==> src/rtl/mcu_bus_master_pkg.sv <==
// Shared constants for the MCU bus master: FSM encodings, address spaces
// and the RAM page mask.
package mcu_bus_master_pkg;

    localparam logic [1:0] ST_IDLE   = 2'd0;
    localparam logic [1:0] ST_SETUP  = 2'd1;
    localparam logic [1:0] ST_ACCESS = 2'd2;
    localparam logic [1:0] ST_DONE   = 2'd3;

    localparam logic SPACE_RAM = 1'b1;
    localparam logic SPACE_ROM = 1'b0;

    localparam logic [15:0] RAM_ADDR_MASK = 16'h00FF;

    function automatic logic [7:0] sel_byte(input logic [15:0] word, input logic idx);
        return idx ? word[15:8] : word[7:0];
    endfunction

endpackage

==> src/rtl/mcu_bus_addr_inc.sv <==
// Next byte address for multi-byte accesses; RAM/SFR space wraps within its
// 256-byte page, ROM space wraps across the full address range.
module mcu_bus_addr_inc
    import mcu_bus_master_pkg::*;
#(
    parameter int unsigned ADDR_W = 16
) (
    input  logic [ADDR_W-1:0] addr,
    input  logic              space,
    output logic [ADDR_W-1:0] addr_next
);

    always_comb begin
        addr_next = addr + ADDR_W'(1);
        if (space == SPACE_RAM) begin
            addr_next = {{(ADDR_W-8){1'b0}}, addr[7:0] + 8'd1};
        end
    end

endmodule

==> src/rtl/mcu_bus_master.sv <==
// CPU-side initiator for the MCU memory bus: turns one- or two-byte requests
// into registered byte bus cycles with programmable wait states.
//
// state  | meaning
// IDLE   | ready for a request
// SETUP  | address/data driven, strobes low
// ACCESS | strobe high for 1+WAIT_CYC cycles, read byte taken on the last one
// DONE   | one-cycle response pulse
module mcu_bus_master
    import mcu_bus_master_pkg::*;
#(
    parameter int unsigned WAIT_CYC = 0,
    parameter int unsigned ADDR_W   = 16
) (
    input  logic              clk,
    input  logic              reset,
    input  logic              req_valid,
    output logic              req_ready,
    input  logic              req_write,
    input  logic              req_ram,
    input  logic              req_len2,
    input  logic [ADDR_W-1:0] req_addr,
    input  logic [15:0]       req_wdata,
    output logic              resp_valid,
    output logic [15:0]       resp_rdata,
    output logic              resp_err,
    output logic [ADDR_W-1:0] addr_bus,
    output logic [7:0]        wdata_bus,
    input  logic [7:0]        rdata_bus,
    output logic              read_en,
    output logic              write_en,
    output logic              memory_select,
    output logic              busy
);

    localparam logic [ADDR_W-1:0] ADDR_MASK = ADDR_W'(RAM_ADDR_MASK);

    logic [1:0]        state_q, state_d;
    logic              write_q, write_d;
    logic              ram_q, ram_d;
    logic              len2_q, len2_d;
    logic              err_q, err_d;
    logic              idx_q, idx_d;
    logic [2:0]        wait_q, wait_d;
    logic [15:0]       wdata_q, wdata_d;
    logic [7:0]        byte0_q, byte0_d;
    logic [15:0]       resp_rdata_q, resp_rdata_d;
    logic              resp_valid_q, resp_valid_d;
    logic              resp_err_q, resp_err_d;
    logic [ADDR_W-1:0] addr_bus_q, addr_bus_d;
    logic [7:0]        wdata_bus_q, wdata_bus_d;
    logic              read_en_q, read_en_d;
    logic              write_en_q, write_en_d;
    logic              mem_sel_q, mem_sel_d;
    logic              req_ready_q, req_ready_d;
    logic              busy_q, busy_d;
    logic [ADDR_W-1:0] addr_next;
    logic              accept;

    mcu_bus_addr_inc #(.ADDR_W(ADDR_W)) u_addr_inc (
        .addr      (addr_bus_q),
        .space     (ram_q),
        .addr_next (addr_next)
    );

    assign accept = req_valid && req_ready_q;

    always_comb begin
        state_d      = state_q;
        write_d      = write_q;
        ram_d        = ram_q;
        len2_d       = len2_q;
        err_d        = err_q;
        idx_d        = idx_q;
        wait_d       = wait_q;
        wdata_d      = wdata_q;
        byte0_d      = byte0_q;
        resp_rdata_d = resp_rdata_q;
        addr_bus_d   = addr_bus_q;
        wdata_bus_d  = wdata_bus_q;
        mem_sel_d    = mem_sel_q;

        case (state_q)
            ST_IDLE: begin
                if (accept) begin
                    write_d = req_write;
                    ram_d   = req_ram;
                    len2_d  = req_len2;
                    wdata_d = req_wdata;
                    idx_d   = 1'b0;
                    err_d   = req_write && (req_ram == SPACE_ROM);
                    // A ROM write never reaches the bus, so the bus outputs keep their values.
                    if (err_d) begin
                        state_d = ST_DONE;
                    end else begin
                        state_d     = ST_SETUP;
                        addr_bus_d  = (req_ram == SPACE_RAM) ? (req_addr & ADDR_MASK) : req_addr;
                        mem_sel_d   = req_ram;
                        wdata_bus_d = sel_byte(req_wdata, 1'b0);
                    end
                end
            end
            ST_SETUP: begin
                state_d = ST_ACCESS;
                wait_d  = 3'(WAIT_CYC);
            end
            ST_ACCESS: begin
                if (wait_q != 3'd0) begin
                    wait_d = wait_q - 3'd1;
                end else begin
                    if (!write_q) begin
                        if (idx_q) begin
                            resp_rdata_d = {rdata_bus, byte0_q};
                        end else begin
                            byte0_d = rdata_bus;
                            if (!len2_q) begin
                                resp_rdata_d = {8'h00, rdata_bus};
                            end
                        end
                    end
                    if (len2_q && !idx_q) begin
                        idx_d       = 1'b1;
                        addr_bus_d  = addr_next;
                        wdata_bus_d = sel_byte(wdata_q, 1'b1);
                        state_d     = ST_SETUP;
                    end else begin
                        state_d = ST_DONE;
                    end
                end
            end
            default: begin
                state_d = ST_IDLE;
            end
        endcase

        // Every output is a flop computed from the next state.
        read_en_d    = (state_d == ST_ACCESS) && !write_d;
        write_en_d   = (state_d == ST_ACCESS) && write_d;
        resp_valid_d = (state_d == ST_DONE);
        resp_err_d   = (state_d == ST_DONE) && err_d;
        req_ready_d  = (state_d == ST_IDLE);
        busy_d       = (state_d != ST_IDLE);
    end

    always_ff @(posedge clk) begin
        if (!reset) begin
            state_q      <= ST_IDLE;
            write_q      <= 1'b0;
            ram_q        <= 1'b0;
            len2_q       <= 1'b0;
            err_q        <= 1'b0;
            idx_q        <= 1'b0;
            wait_q       <= 3'd0;
            wdata_q      <= 16'h0000;
            byte0_q      <= 8'h00;
            resp_rdata_q <= 16'h0000;
            resp_valid_q <= 1'b0;
            resp_err_q   <= 1'b0;
            addr_bus_q   <= '0;
            wdata_bus_q  <= 8'h00;
            read_en_q    <= 1'b0;
            write_en_q   <= 1'b0;
            mem_sel_q    <= 1'b0;
            req_ready_q  <= 1'b1;
            busy_q       <= 1'b0;
        end else begin
            state_q      <= state_d;
            write_q      <= write_d;
            ram_q        <= ram_d;
            len2_q       <= len2_d;
            err_q        <= err_d;
            idx_q        <= idx_d;
            wait_q       <= wait_d;
            wdata_q      <= wdata_d;
            byte0_q      <= byte0_d;
            resp_rdata_q <= resp_rdata_d;
            resp_valid_q <= resp_valid_d;
            resp_err_q   <= resp_err_d;
            addr_bus_q   <= addr_bus_d;
            wdata_bus_q  <= wdata_bus_d;
            read_en_q    <= read_en_d;
            write_en_q   <= write_en_d;
            mem_sel_q    <= mem_sel_d;
            req_ready_q  <= req_ready_d;
            busy_q       <= busy_d;
        end
    end

    assign req_ready     = req_ready_q;
    assign resp_valid    = resp_valid_q;
    assign resp_rdata    = resp_rdata_q;
    assign resp_err      = resp_err_q;
    assign addr_bus      = addr_bus_q;
    assign wdata_bus     = wdata_bus_q;
    assign read_en       = read_en_q;
    assign write_en      = write_en_q;
    assign memory_select = mem_sel_q;
    assign busy          = busy_q;

endmodule

==> config.mk <==
export PLATFORM = asap7
export DESIGN_NAME = mcu_bus_master
export DESIGN_NICKNAME = d
export VERILOG_FILES = /design/src/rtl/mcu_bus_master_pkg.sv /design/src/rtl/mcu_bus_addr_inc.sv /design/src/rtl/mcu_bus_master.sv
export SDC_FILE = /design/constraint.sdc
export NUM_CORES = 1
export LEC_CHECK = 0
export ABC_AREA = 1
export BUFFER_PORTS_ARGS = -buffer_cell BUFx2_ASAP7_75t_R
export CAP_MARGIN = 0
export CORE_UTILIZATION = 55
export CORNER = BC
export DETAILED_ROUTE_END_ITERATION = 8
export PLACE_DENSITY_LB_ADDON = 0.05
export SLEW_MARGIN = 20
export SYNTH_ARGS = -nofsm -noshare
export SYNTH_HDL_FRONTEND = slang
export SYNTH_SLANG_ARGS = --single-unit
==> constraint.sdc <==
# times in ps, capacitances in fF
create_clock -name clk -period 219 [get_ports clk]
set_input_delay 10.95 -clock clk [delete_from_list [all_inputs] [get_ports clk]]
set_output_delay 10.95 -clock clk [all_outputs]
set_load 2 [all_outputs]
Yosys cells after proc, flatten, opt, wreduce, memory -nomap -nowiden
Index checks and enable logic that the tools add are counted.
{"block": "word_totals", "ff_bits": 81, "word_cells": 87}
{"block": "op_classes", "n_addsub": 3, "eq_ne": 10, "muxes": 29, "bitwise": 5, "reduce_logical": 21}
{"operator": "16-bit 2-to-1 mux", "n": 8}
{"operator": "8-bit 2-to-1 mux", "n": 4}
{"operator": "16-bit case mux with 2 select lines", "n": 1}
{"operator": "16-bit by 1-bit adder with 16-bit output (second input constant)", "n": 1}
{"operator": "8-bit case mux with 2 select lines", "n": 1}
{"operator": "4-bit AND reduction", "n": 3}
{"operator": "2-bit != test (second input constant)", "n": 5}
{"operator": "8-bit by 1-bit adder with 8-bit output (second input constant)", "n": 1}
{"operator": "2-bit 2-to-1 mux", "n": 4}
{"operator": "1-bit 2-to-1 mux", "n": 7}
{"operator": "2-bit equality test (second input constant)", "n": 3}
{"operator": "1-bit logical AND", "n": 6}
{"operator": "2-bit case mux with 3 select lines", "n": 1}
{"operator": "3-bit case mux with 2 select lines", "n": 1}
{"operator": "2-bit nonzero test", "n": 3}
{"operator": "1-bit NOT", "n": 5}
{"operator": "5-bit AND reduction", "n": 1}
{"operator": "2-bit logical NOT", "n": 2}
{"operator": "2-bit AND reduction", "n": 2}
{"operator": "3-bit 2-to-1 mux", "n": 1}
{"operator": "3-bit AND reduction", "n": 1}
{"operator": "3-bit nonzero test", "n": 1}
{"operator": "3-bit by 1-bit subtractor with 3-bit output (second input constant)", "n": 1}
{"operator": "2-bit by 1-bit equality test with 1-bit output (second input constant)", "n": 1}
{"operator": "other kinds (3)", "n": 4}

Longest topological paths before layout
Gate-level depths: netlist of the first run.
{"block": "depth", "word_depth": 7, "depth_mapped": 10, "mapped_depth_nobuf": 9}

Hierarchy
From an unflattened synthesis of the first run, not the netlist that was laid out.
{"block": "unflattened", "cells_unflattened": 538, "hier_area_um2": 66.091}
{"mod": "mcu_bus_master", "n_inst": 1, "cells_per_inst": 460, "area_each_um2": 58.189}
{"mod": "mcu_bus_addr_inc", "n_inst": 1, "cells_per_inst": 78, "area_each_um2": 7.902}

Worst setup path before layout of the first run
No wires, ideal clock.
{"block": "synth_timing", "kind": "register to register", "start": "reg state_q[0]", "end": "reg addr_bus_q[9] (netlist: addr_bus[9])", "arrival_time_ps": 199.3, "required_time_ps": 208.7, "slack_ps": 9.3, "stages_incl_launch_ff": 8, "path_buffers": 1, "synth_period_minus_slack_ps": 209.7, "path_cell_list": "DFFHQNx1 > NAND2x1 > NOR2x1 > AOI21x1 > NOR2x2 > BUFx6f > OAI21x1 > NOR2x2"}
{"block": "synth_via", "elab_chain_len": 3}
{"item": "start, declared", "line_no": "mcu_bus_master.sv:38", "text": "logic [1:0] state_q, state_d;"}
{"item": "start signal, assigned", "line_no": "mcu_bus_master.sv:167", "text": "state_q <= state_d;"}
{"item": "2-bit equality test / 2-bit logical NOT (equally long branches)", "line_no": "mcu_bus_master.sv:83", "text": "case (state_q)"}
{"item": "2-bit != test (no line) / 2-bit nonzero test (equally long branches)"}
{"item": "5-bit AND reduction (no line)"}
{"item": "end signal, assigned", "line_no": "mcu_bus_master.sv:179", "text": "addr_bus_q <= addr_bus_d;"}
{"item": "end, declared", "line_no": "mcu_bus_master.sv:50", "text": "logic [ADDR_W-1:0] addr_bus_q, addr_bus_d;"}
Parallel ways exist; a longest one is shown, timed or not.
A chain may end at the register's enable or synchronous reset.

Worst setup path after layout of the first run
{"block": "layout_timing", "start": "reg state_q[0]", "end": "reg wait_q[1]"}
{"block": "layout_via", "elab_chain_len": 3}
{"item": "2-bit equality test / 2-bit by 1-bit equality test with 1-bit output (equally long branches)", "line_no": "mcu_bus_master.sv:83"}
{"item": "2-bit != test (no line) / 2-bit nonzero test (equally long branches)"}
{"item": "2-bit AND reduction (no line)"}
{"item": "end signal, assigned", "line_no": "mcu_bus_master.sv:173", "text": "wait_q <= wait_d;"}
{"item": "end, declared", "line_no": "mcu_bus_master.sv:44", "text": "logic [2:0] wait_q, wait_d;"}
Parallel ways exist; a longest one is shown, timed or not.

==> results.py, run 1 <==
metrics = {
    "layout": {
        "num_antenna_cells": 0,
        "final_cells": 765,
        "drive_gt1_frac": 0.4267,
        "utilization": 0.7282,
        "area_growth_pct": 27.78,
        "design_area_um2": 78.27,
        "final_common_cell": "BUFx2",
        "mostFrequentLayoutCells": "BUFx2 (179), DFFHQNx1 (73), NAND2x1 (68)",
        "nFillCells": 602,
        "final_net_count": 730,
    },
    "run": {
        "cap_violations": 0,
    },
    "sta": {
        "finalCriticalPeriod_ps": 207.6,
        "setup_viol": 0,
        "drv_slew": 0,
        "fin_tns_setup_ps": 0,
        "rsz0062_at_grt": "no",
        "fin_crit_sh": 0.9478,
        "worstMarginPinSlew_ps": 85.04,
        "max_freq_mhz": 4818,
        "clock_skew_ps": 3.849,
        "hold_viol": 0,
        "max_slew_margin": 0.7342,
    },
    "critical_path": {
        "r2r_start": "state_q[0]",
        "r2r_setup_slack_ps": 11,
        "critPathCaptureType": "flop",
        "reg2reg_to": "wait_q[1]",
        "reg2regPathDepth": 8,
        "arrival_ps": 242,
        "cp_max_fo": 5,
        "criticalPathCategory": "flop to flop",
        "critical_path_required_ps": 254,
        "cp-start-kind": "flop",
    },
    "power": {
        "p_comb_frac": 0.449,
        "switchingPower_w": 0.0009148,
        "p_leak_nw": 48.33,
        "seq_power_share": 0.349,
        "switching_share": 0.3855,
        "powerDensity_nw_per_um2": 30320,
        "peakVddDrop_uv": 14470,
        "p_int_w": 0.001458,
        "p_clk_frac": 0.202,
    },
    "floorplan": {
        "start_util": 0.5699,
        "io_pins": 93,
        "die-area_um2": 157.6,
        "coreArea_um2": 107.5,
        "die-width_um": 12.55,
        "die_y_um": 12.55,
        "rows": 38,
    },
    "grt": {
        "grt_max_degree": 46,
        "gr-usage-all-layers": 0.09708,
        "grt-ovfl-total": 0,
        "grt_pass1_vias": 4700,
        "grt_pass1_wl_mm": 2.038,
    },
    "clock_tree": {
        "cts_tree": "done",
        "htree_num_levels": 3,
        "path_clk_slew_ps": 27,
        "cts_buffer_depth": 2,
        "cts_root_buffer": "BUFx2",
        "cts_inserted_buffers": 9,
        "cts.repair.resized": 0,
        "worstSkewPairLatency_ps": 48,
        "cts_num_sinks": 73,
    },
    "logic_synthesis": {
        "synthArstFlopShare": 0,
        "synth_flop_cell": "DFFHQNx1",
        "syn_nets": 549,
        "synth_top_area_frac": 0.3475,
        "syn_area_um2": 61.25,
        "yosysSeqAreaShare": 0.3475,
        "synthSimpleGateAreaFrac": 0.2849,
        "ys_top_cells_by_area": "DFFHQNx1 (35%), NAND2x1 (9.7%), NOR2x1 (9.1%), AOI21x1 (8.4%), OA21x2 (6.0%)",
        "yosysWarnings": 1,
        "ys_types": 30,
        "synth_cells": 503,
        "yosys.area.top_type": "DFFHQNx1",
        "synthAdderAreaFrac": 0,
        "synth_comb_area_leader": "simple AND/OR/NAND/NOR gates",
        "synth_seq_cells": 73,
        "synth_compound_area_frac": 0.2633,
        "synth_xor_area_frac": 0.01047,
        "syn_avg_cell_area_um2": 0.1218,
    },
    "routing": {
        "first_pass_iters": 4,
        "wl_m3_um": 614,
        "m4_length_um": 78,
        "drt_iter0_drc": 66,
        "ant_nets": 0,
        "wl_m2_um": 472,
        "vias": 4849,
        "routedWlPerCell_um": 1.618,
        "remaining_drc_errors": 0,
        "wl_mm": 1.238,
        "via_per_inst": 6.339,
    },
    "place": {
        "hpwlAfterDp_um": 880.7,
        "place_area_um2": 69.42,
        "dp_cells": 665,
        "routabilityCongestion": 0.5357,
        "io_buffers": 92,
    },
    "status": {
        "status": "complete, no violations",
    },
    "min_path": {
        "whs_path_depth": 5,
        "hold_class": "input port to flop",
        "holdCritStartpoint": "req_wdata[3]",
        "hold_end": "wdata_bus[3]",
    },
}
-- worst max-delay path, stage by stage, from the launching register on --
cell and delay (ps):
DFFHQNx1 56, NAND2x1 22, NOR2x1 24, INVx2 14, BUFx3 19, NAND2x1 14
AOI21x1 24, NAND2x1 11, AOI21x1 9
-- state kept, by name, summed over array words and instances, names as in the netlist, 2 cells and up --
name	flops
wait_q	3
wdata_bus	8
state_q	2
wdata_q	8
addr_bus	16
byte0_q	8
resp_rdata	16
-- synthesized netlist by cell type, types with 9 or more instances --
master    count
AND2x2       12
AND3x1       13
AO21x1       27
AOI21x1      44
BUFx2        14
DFFHQNx1     73
INVx1        59
NAND2x1      68
NOR2x1       64
OA211x2       9
OA21x2       36
OAI21x1      28
-- layer usage --
metal	up-vias	part of all wire	GRT usage
M4	77	0.063	0.02638
M7	-	0	0
M5	0	0.059	0.04911
M3	233	0.50	0.1955
M6	0	0	0
M2	2559	0.38	0.2039
M1	1980	-	-
-- power groups by stage --
stage | combinational (W) | sequential [W] | clock [W]
after floorplan | 0.000842 | 0.000840 | 0
after global placement | 0.000993 | 0.000849 | 0
after detailed placement | 0.000998 | 0.000850 | 0
after CTS | 0.00104 | 0.000828 | 0.000483
after global routing | 0.00111 | 0.000837 | 0.000499
final | 0.00107 | 0.000828 | 0.000480
-- final cells by class --
class	instances	area (um^2)	share of cell area
multi-input cells	337	34.22	0.4372
inverters	70	3.324	0.04247
clock buffers	16	2.464	0.03148
flip-flops and latches	73	21.29	0.2720
repair buffers	193	14.76	0.1885
well taps	76	2.216	0.02832
-- worst max path at each step --
stage          cells past startpoint  slack (ps)           to       start
2_1_floorplan                      7           9  addr_bus[9]  state_q[0]
4_1_cts                            7           4  addr_bus[4]  state_q[0]
3_5_place_dp                       7           6  addr_bus[4]  state_q[0]
6_report                           8          11    wait_q[1]  state_q[0]
5_1_grt                            8           4    wait_q[1]  state_q[0]
3_3_place_gp                       7           9  addr_bus[3]  state_q[0]
-- kinds of logic (layout without fill, tap and decap cells) --
group,Yosys count,in the layout
compound gates,148,148
xor+xnor,4,4
flops,73,73
buf+inv,93,279
simple gates,185,185
-- stage by stage --
step / setup slack (ps) / power, W / hold slack, ps
global placement: 8.556 / 0.001842 / 31.17
CTS: 4.044 / 0.002346 / 0.2270
floorplan: 9.334 / 0.001681 / 16.52
detailed placement: 5.679 / 0.001848 / 31.28
finish: 11.43 / 0.002373 / 2.451
global route: 4.360 / 0.002450 / 0.03281
-- what timing repair did --
item                                   4_1_cts  5_1_grt
setup buffers                                0        6
hold buffers                                70        8
endpoints found under the hold margin       55        8
setup endpoints to repair                    0        9
No activity file was read; power rests on OpenSTA's default activity.
==> run 2: changes to the inputs <==
==> constraint.sdc (replaced) <==
# times in ps, capacitances in fF
create_clock -name clk -period 240 [get_ports clk]
set_input_delay 12 -clock clk [delete_from_list [all_inputs] [get_ports clk]]
set_output_delay 12 -clock clk [all_outputs]
set_load 2 [all_outputs]
==> run 2 against run 1 <==
Net effect: sequential power is 8.6% lower; routed wire length increased by 0.57%; largest cell class unchanged; flip-flop and latch count stayed put; register-to-register slack about the same; critical path type unchanged; global-route usage up 0.13 points.
==> results.py, run 2 (same netlist as run 1, synthesis figures left out) <==
metrics = {
    "status": {
        "status": "complete, no violations",
    },
    "routing": {
        "remaining_drc_errors": 0,
        "vias": 4650,
        "first_pass_iters": 4,
        "wl_mm": 1.245,
        "via_per_inst": 6.275,
        "ant_nets": 0,
        "drt_iter0_drc": 82,
        "routedWlPerCell_um": 1.680,
    },
    "sta": {
        "finalCriticalPeriod_ps": 228.9,
        "max_freq_mhz": 4369,
        "worstMarginPinSlew_ps": 92.79,
        "hold_viol": 0,
        "rsz0062_at_grt": "no",
        "fin_crit_sh": 0.9536,
        "max_slew_margin": 0.7100,
        "setup_viol": 0,
        "clock_skew_ps": 3.901,
        "fin_tns_setup_ps": 0,
        "drv_slew": 0,
    },
    "critical_path": {
        "arrival_ps": 267,
        "critPathBufInv": 1,
        "critPathMaxStageDelay_ps": 56,
        "critPathCaptureType": "flop",
        "criticalPathCategory": "flop to flop",
        "path_delay_family": "simple AND/OR/NAND/NOR gates",
        "r2r_setup_slack_ps": 11,
        "cp_cell_sequence": "NAND2x1 > NOR2x1 > INVx2 > OAI21x1 > NAND2x2 > NOR2x1 > NOR2x1",
        "cp-start-kind": "flop",
        "critical_path_required_ps": 278,
        "path_common_cell": "NOR2x1",
        "cp_max_fo": 17,
        "worst_path_max_delay_cell": "DFFHQNx1",
    },
    "clock_tree": {
        "cts_num_sinks": 73,
        "htree_num_levels": 3,
        "path_clk_slew_ps": 25,
        "worstSkewPairLatency_ps": 47,
        "cts_setup_buffers": 0,
        "cts_tree": "done",
        "cts_root_buffer": "BUFx2",
        "cts_inserted_buffers": 9,
        "cts.repair.resized": 0,
        "cts_buffer_depth": 2,
    },
    "floorplan": {
        "coreArea_um2": 107.5,
        "die-width_um": 12.55,
        "die-area_um2": 157.6,
        "die_y_um": 12.55,
        "io_pins": 93,
        "start_util": 0.5699,
        "rows": 38,
    },
    "grt": {
        "grt-ovfl-total": 0,
        "gr-usage-all-layers": 0.09839,
        "grt_pass1_vias": 4574,
        "grt_max_degree": 46,
        "grt_pass1_wl_mm": 2.071,
    },
    "run": {
        "cap_violations": 0,
    },
    "power": {
        "p_leak_nw": 45.48,
        "peakVddDrop_uv": 10780,
        "switchingPower_w": 0.0008169,
        "switching_share": 0.4037,
        "seq_power_share": 0.374,
        "p_comb_frac": 0.455,
        "p_int_w": 0.001206,
        "powerDensity_nw_per_um2": 26770,
        "finalPower_w": 0.002023,
        "p_clk_frac": 0.171,
    },
    "layout": {
        "mostFrequentLayoutCells": "BUFx2 (168), DFFHQNx1 (73), NAND2x1 (68)",
        "final_common_cell": "BUFx2",
        "drive_gt1_frac": 0.4060,
        "design_area_um2": 75.57,
        "final_net_count": 707,
        "area_growth_pct": 23.37,
        "num_antenna_cells": 0,
    },
    "min_path": {
        "hold_class": "input port to flop",
    },
    "place": {
        "io_buffers": 92,
        "place_area_um2": 69.01,
        "hpwlAfterDp_um": 889.8,
        "routabilityCongestion": 0.5283,
    },
}
==> run 2: cell count changes in the layout (fill, tap and decap cells not counted), sizes merged <==
cell / previous run / this run
BUF: 209 / 185
==> run 2: path summary, 6_finish.rpt <==
| check | endpoint | start | depth (start not counted) |
|---|---|---|---|
| setup / recovery | addr_bus[3] | state_q[0] | 7 |
| setup reg to reg | addr_bus[3] | state_q[0] | 7 |
| hold / removal | addr_bus[6] | req_addr[6] | 6 |
| hold reg to reg | wait_q[2] | wait_q[2] | 1 |
==> run 2: layout make-up <==
class                           instances  area, um^2
Clock buffer                           15       1.823
Fill cell                             621       31.92
Inverter                               70       3.324
Multi-Input combinational cell        337       34.22
Sequential cell                        73       21.29
Tap cell                               76       2.216
Timing Repair Buffer                  170       12.70
==> run 2: power by group through the flow <==
stage | logic [W] | registers [W] | clock network (W)
floorplan | 0.000768 | 0.000766 | 0
global placement | 0.000889 | 0.000775 | 0
detailed placement | 0.000896 | 0.000778 | 0
CTS | 0.000923 | 0.000757 | 0.000346
global route | 0.000968 | 0.000764 | 0.000362
finish | 0.000921 | 0.000757 | 0.000345
==> run 2: what timing repair did <==
item | in CTS | in global routing
endpoints found under the setup margin | 0 | 0
endpoints found under the hold margin | 50 | 1
hold buffers | 64 | 1
==> run 2: routing by layer <==
| layer | track usage | wire length, um | up-vias | part of all wire |
|---|---|---|---|---|
| M1 | - | - | 1933 | - |
| M2 | 0.2167 | 483 | 2418 | 0.39 |
| M3 | 0.1985 | 621 | 225 | 0.50 |
| M4 | 0.02835 | 79 | 74 | 0.063 |
| M5 | 0.03639 | 61 | 0 | 0.049 |
| M6 | 0 | 0 | 0 | 0 |
| M7 | 0 | 0 | - | 0 |
==> run 2: through the flow <==
stage / cells / hold slack [ps] / setup slack (ps) / util
6_report: 741 / 2.441 / 11.13 / 0.7031
5_1_grt: 741 / 0.1128 / 1.360 / 0.7031
3_5_place_dp: 661 / 32.45 / 14.32 / 0.6420
3_3_place_gp: 661 / 32.22 / 17.90 / 0.6420
4_1_cts: 740 / 2.054 / 14.10 / 0.7024
2_1_floorplan: 503 / 17.57 / 30.33 / -
==> run 2: worst min-delay path, cell delays in order <==
cell and delay [ps]:
BUFx2 11, BUFx2 13, NOR2x1 7, AOI21x1 6, NAND2x1 7, AOI21x1 7
==> run 3: changes to the inputs <==
--- a/config.mk
+++ b/config.mk
@@ -12,6 +12,7 @@
 export CORNER = BC
 export DETAILED_ROUTE_END_ITERATION = 8
 export PLACE_DENSITY_LB_ADDON = 0.05
+export REMOVE_ABC_BUFFERS = 1
 export SLEW_MARGIN = 20
 export SYNTH_ARGS = -nofsm -noshare
 export SYNTH_HDL_FRONTEND = slang
==> run 3 against run 2 <==
Net effect: power is 2.3% higher; final area increased by 1.8%; non-clock buffer count grew 16; final cell count up 2.2%; combinational power increased by 4.9%; maximum frequency increased by 2.4%; worst setup slack better by 5.4 ps; via count up 2.2%; clock skew down 0.16 ps.
==> results.py, run 3 (same netlist as run 1, synthesis figures left out) <==
metrics = {
    "status": {
        "status": "complete, no violations",
    },
    "floorplan": {
        "rows": 38,
        "start_util": 0.5699,
        "coreArea_um2": 107.5,
        "die_y_um": 12.55,
        "die-width_um": 12.55,
        "die-area_um2": 157.6,
        "io_pins": 93,
    },
    "layout": {
        "drive_gt1_frac": 0.4200,
        "num_antenna_cells": 0,
        "mostFrequentLayoutCells": "BUFx2 (172), DFFHQNx1 (73), NAND2x1 (68)",
        "final_net_count": 723,
        "nFillCells": 623,
        "final_common_cell": "BUFx2",
        "area_growth_pct": 25.56,
        "design_area_um2": 76.91,
    },
    "sta": {
        "max_slew_margin": 0.7390,
        "rsz0062_at_grt": "no",
        "hold_viol": 0,
        "setup_viol": 0,
        "worstMarginPinSlew_ps": 83.53,
        "worst_slack_ps": 16.57,
        "max_freq_mhz": 4476,
        "fin_crit_sh": 0.9310,
        "clock_skew_ps": 3.742,
        "finalCriticalPeriod_ps": 223.4,
        "drv_slew": 0,
    },
    "routing": {
        "m4_length_um": 98,
        "wl_m2_um": 495,
        "routedWlPerCell_um": 1.664,
        "wl_m3_um": 613,
        "drt_iter0_drc": 62,
        "remaining_drc_errors": 0,
        "wl_mm": 1.260,
        "vias": 4754,
        "via_per_inst": 6.280,
        "ant_nets": 0,
        "first_pass_iters": 3,
    },
    "critical_path": {
        "reg2reg_to": "wdata_bus[7]",
        "cp-endpoint": "wdata_bus[7]",
        "cp_cell_sequence": "NAND2x1 > NOR2x1 > INVx2 > OAI21x1 > NAND2x2 > BUFx6f > OAI21x1 > BUFx2 > NOR2x1",
        "cp_max_fo": 7,
        "r2r_start": "state_q[0]",
        "r2r_setup_slack_ps": 17,
        "critPathLaunch": "state_q[0]",
        "reg2regPathDepth": 9,
        "worst_path_max_delay_cell": "DFFHQNx1",
        "critical_path_required_ps": 279,
        "arrival_ps": 263,
        "critPathMaxStageDelay_ps": 57,
        "criticalPathCategory": "flop to flop",
        "cp-start-kind": "flop",
        "critPathCaptureType": "flop",
    },
    "run": {
        "cap_violations": 0,
    },
    "power": {
        "powerDensity_nw_per_um2": 26910,
        "p_clk_frac": 0.169,
        "p_comb_frac": 0.467,
        "p_int_w": 0.001235,
        "p_leak_nw": 46.74,
        "seq_power_share": 0.365,
        "switching_share": 0.4031,
        "finalPower_w": 0.002070,
        "switchingPower_w": 0.0008342,
        "peakVddDrop_uv": 10850,
    },
    "clock_tree": {
        "htree_num_levels": 3,
        "cts_buffer_depth": 2,
        "worstSkewPairLatency_ps": 47,
        "cts_tree": "done",
        "cts.repair.resized": 0,
        "cts_inserted_buffers": 9,
        "cts_num_sinks": 73,
        "cts_root_buffer": "BUFx2",
        "path_clk_slew_ps": 28,
    },
    "place": {
        "routabilityCongestion": 0.5289,
        "hpwlAfterDp_um": 912,
        "dpl_worst_slack_ps": 16.71,
        "io_buffers": 92,
        "place_area_um2": 69.21,
    },
    "grt": {
        "grt_pass1_wl_mm": 2.110,
        "grt_max_degree": 28,
        "gr-usage-all-layers": 0.09973,
        "grt-ovfl-total": 0,
        "grt_pass1_vias": 4687,
    },
    "min_path": {
        "hold_class": "input port to flop",
    },
}
[run 3: cell count changes in the layout (fill, tap and decap cells not counted)]
| cell | delta |
|---|---|
| INVx5 | +1 |
| BUFx3 | +10 |
| BUFx2 | +4 |
| INVx3 | +1 |
[run 3: repair_timing]
item | CTS | global route
hold buffers | 66 | 5
setup buffers | 0 | 7
endpoints found under the hold margin | 50 | 5
endpoints found under the setup margin | 0 | 1
[run 3: worst min path at each step]
stage	from	to	slack, ps	cells after the start
after floorplan	reset	wdata_bus[0]	11	2
after global placement	rdata_bus[5]	byte0_q[5]	32	2
after detailed placement	rdata_bus[7]	byte0_q[7]	33	2
after CTS	rdata_bus[7]	resp_rdata[15]	0.6	4
after global routing	rdata_bus[2]	resp_rdata[10]	0.02	4
final	req_addr[6]	addr_bus[6]	2	6
[run 3: critical path, delay by kind of cell (launching register included)]
kind | cells | cell delay (ps)
buffers and inverters | 3 | 54
flip-flops | 1 | 57
AND/OR/NAND/NOR | 4 | 74
AO/OA/AOI/OAI | 2 | 25
[run 3: routing by layer]
layer  track usage  part of all wire  vias up
M7               0                 0        -
M3          0.1972              0.49      249
M2          0.2188              0.39     2476
M6               0                 0        0
M1               -                 -     1965
M5         0.03715             0.042        0
M4         0.03427             0.078       64
[run 3: through the flow]
stage / std cells / utilization / hold WS [ps] / setup TNS [ps]
finish: 757 / 0.7155 / 1.787 / 0
detailed placement: 664 / 0.6439 / 32.57 / 0
floorplan: 480 / - / 11.07 / -1169
global placement: 664 / 0.6439 / 32.29 / 0
CTS: 745 / 0.7059 / 0.6044 / 0
global route: 757 / 0.7155 / 0.01994 / 0
[run 3: power groups by stage]
stage | combinational (W) | clock [W] | sequential [W]
final | 0.000966 | 0.000349 | 0.000755
after global routing | 0.00101 | 0.000367 | 0.000763
after detailed placement | 0.000909 | 0 | 0.000776
after global placement | 0.000901 | 0 | 0.000774
after CTS | 0.000939 | 0.000353 | 0.000755
after floorplan | 0.000708 | 0 | 0.000769
[run 3: area by class of cell]
class	count	area, um^2	share of cell area
Clock inverter	2	0.1750	0.002275
Clock buffer	13	1.677	0.02180
Tap cell	76	2.216	0.02882
Inverter	70	3.324	0.04322
Sequential cell	73	21.29	0.2768
Timing Repair Buffer	186	14.01	0.1822
Multi-Input combinational cell	337	34.22	0.4449
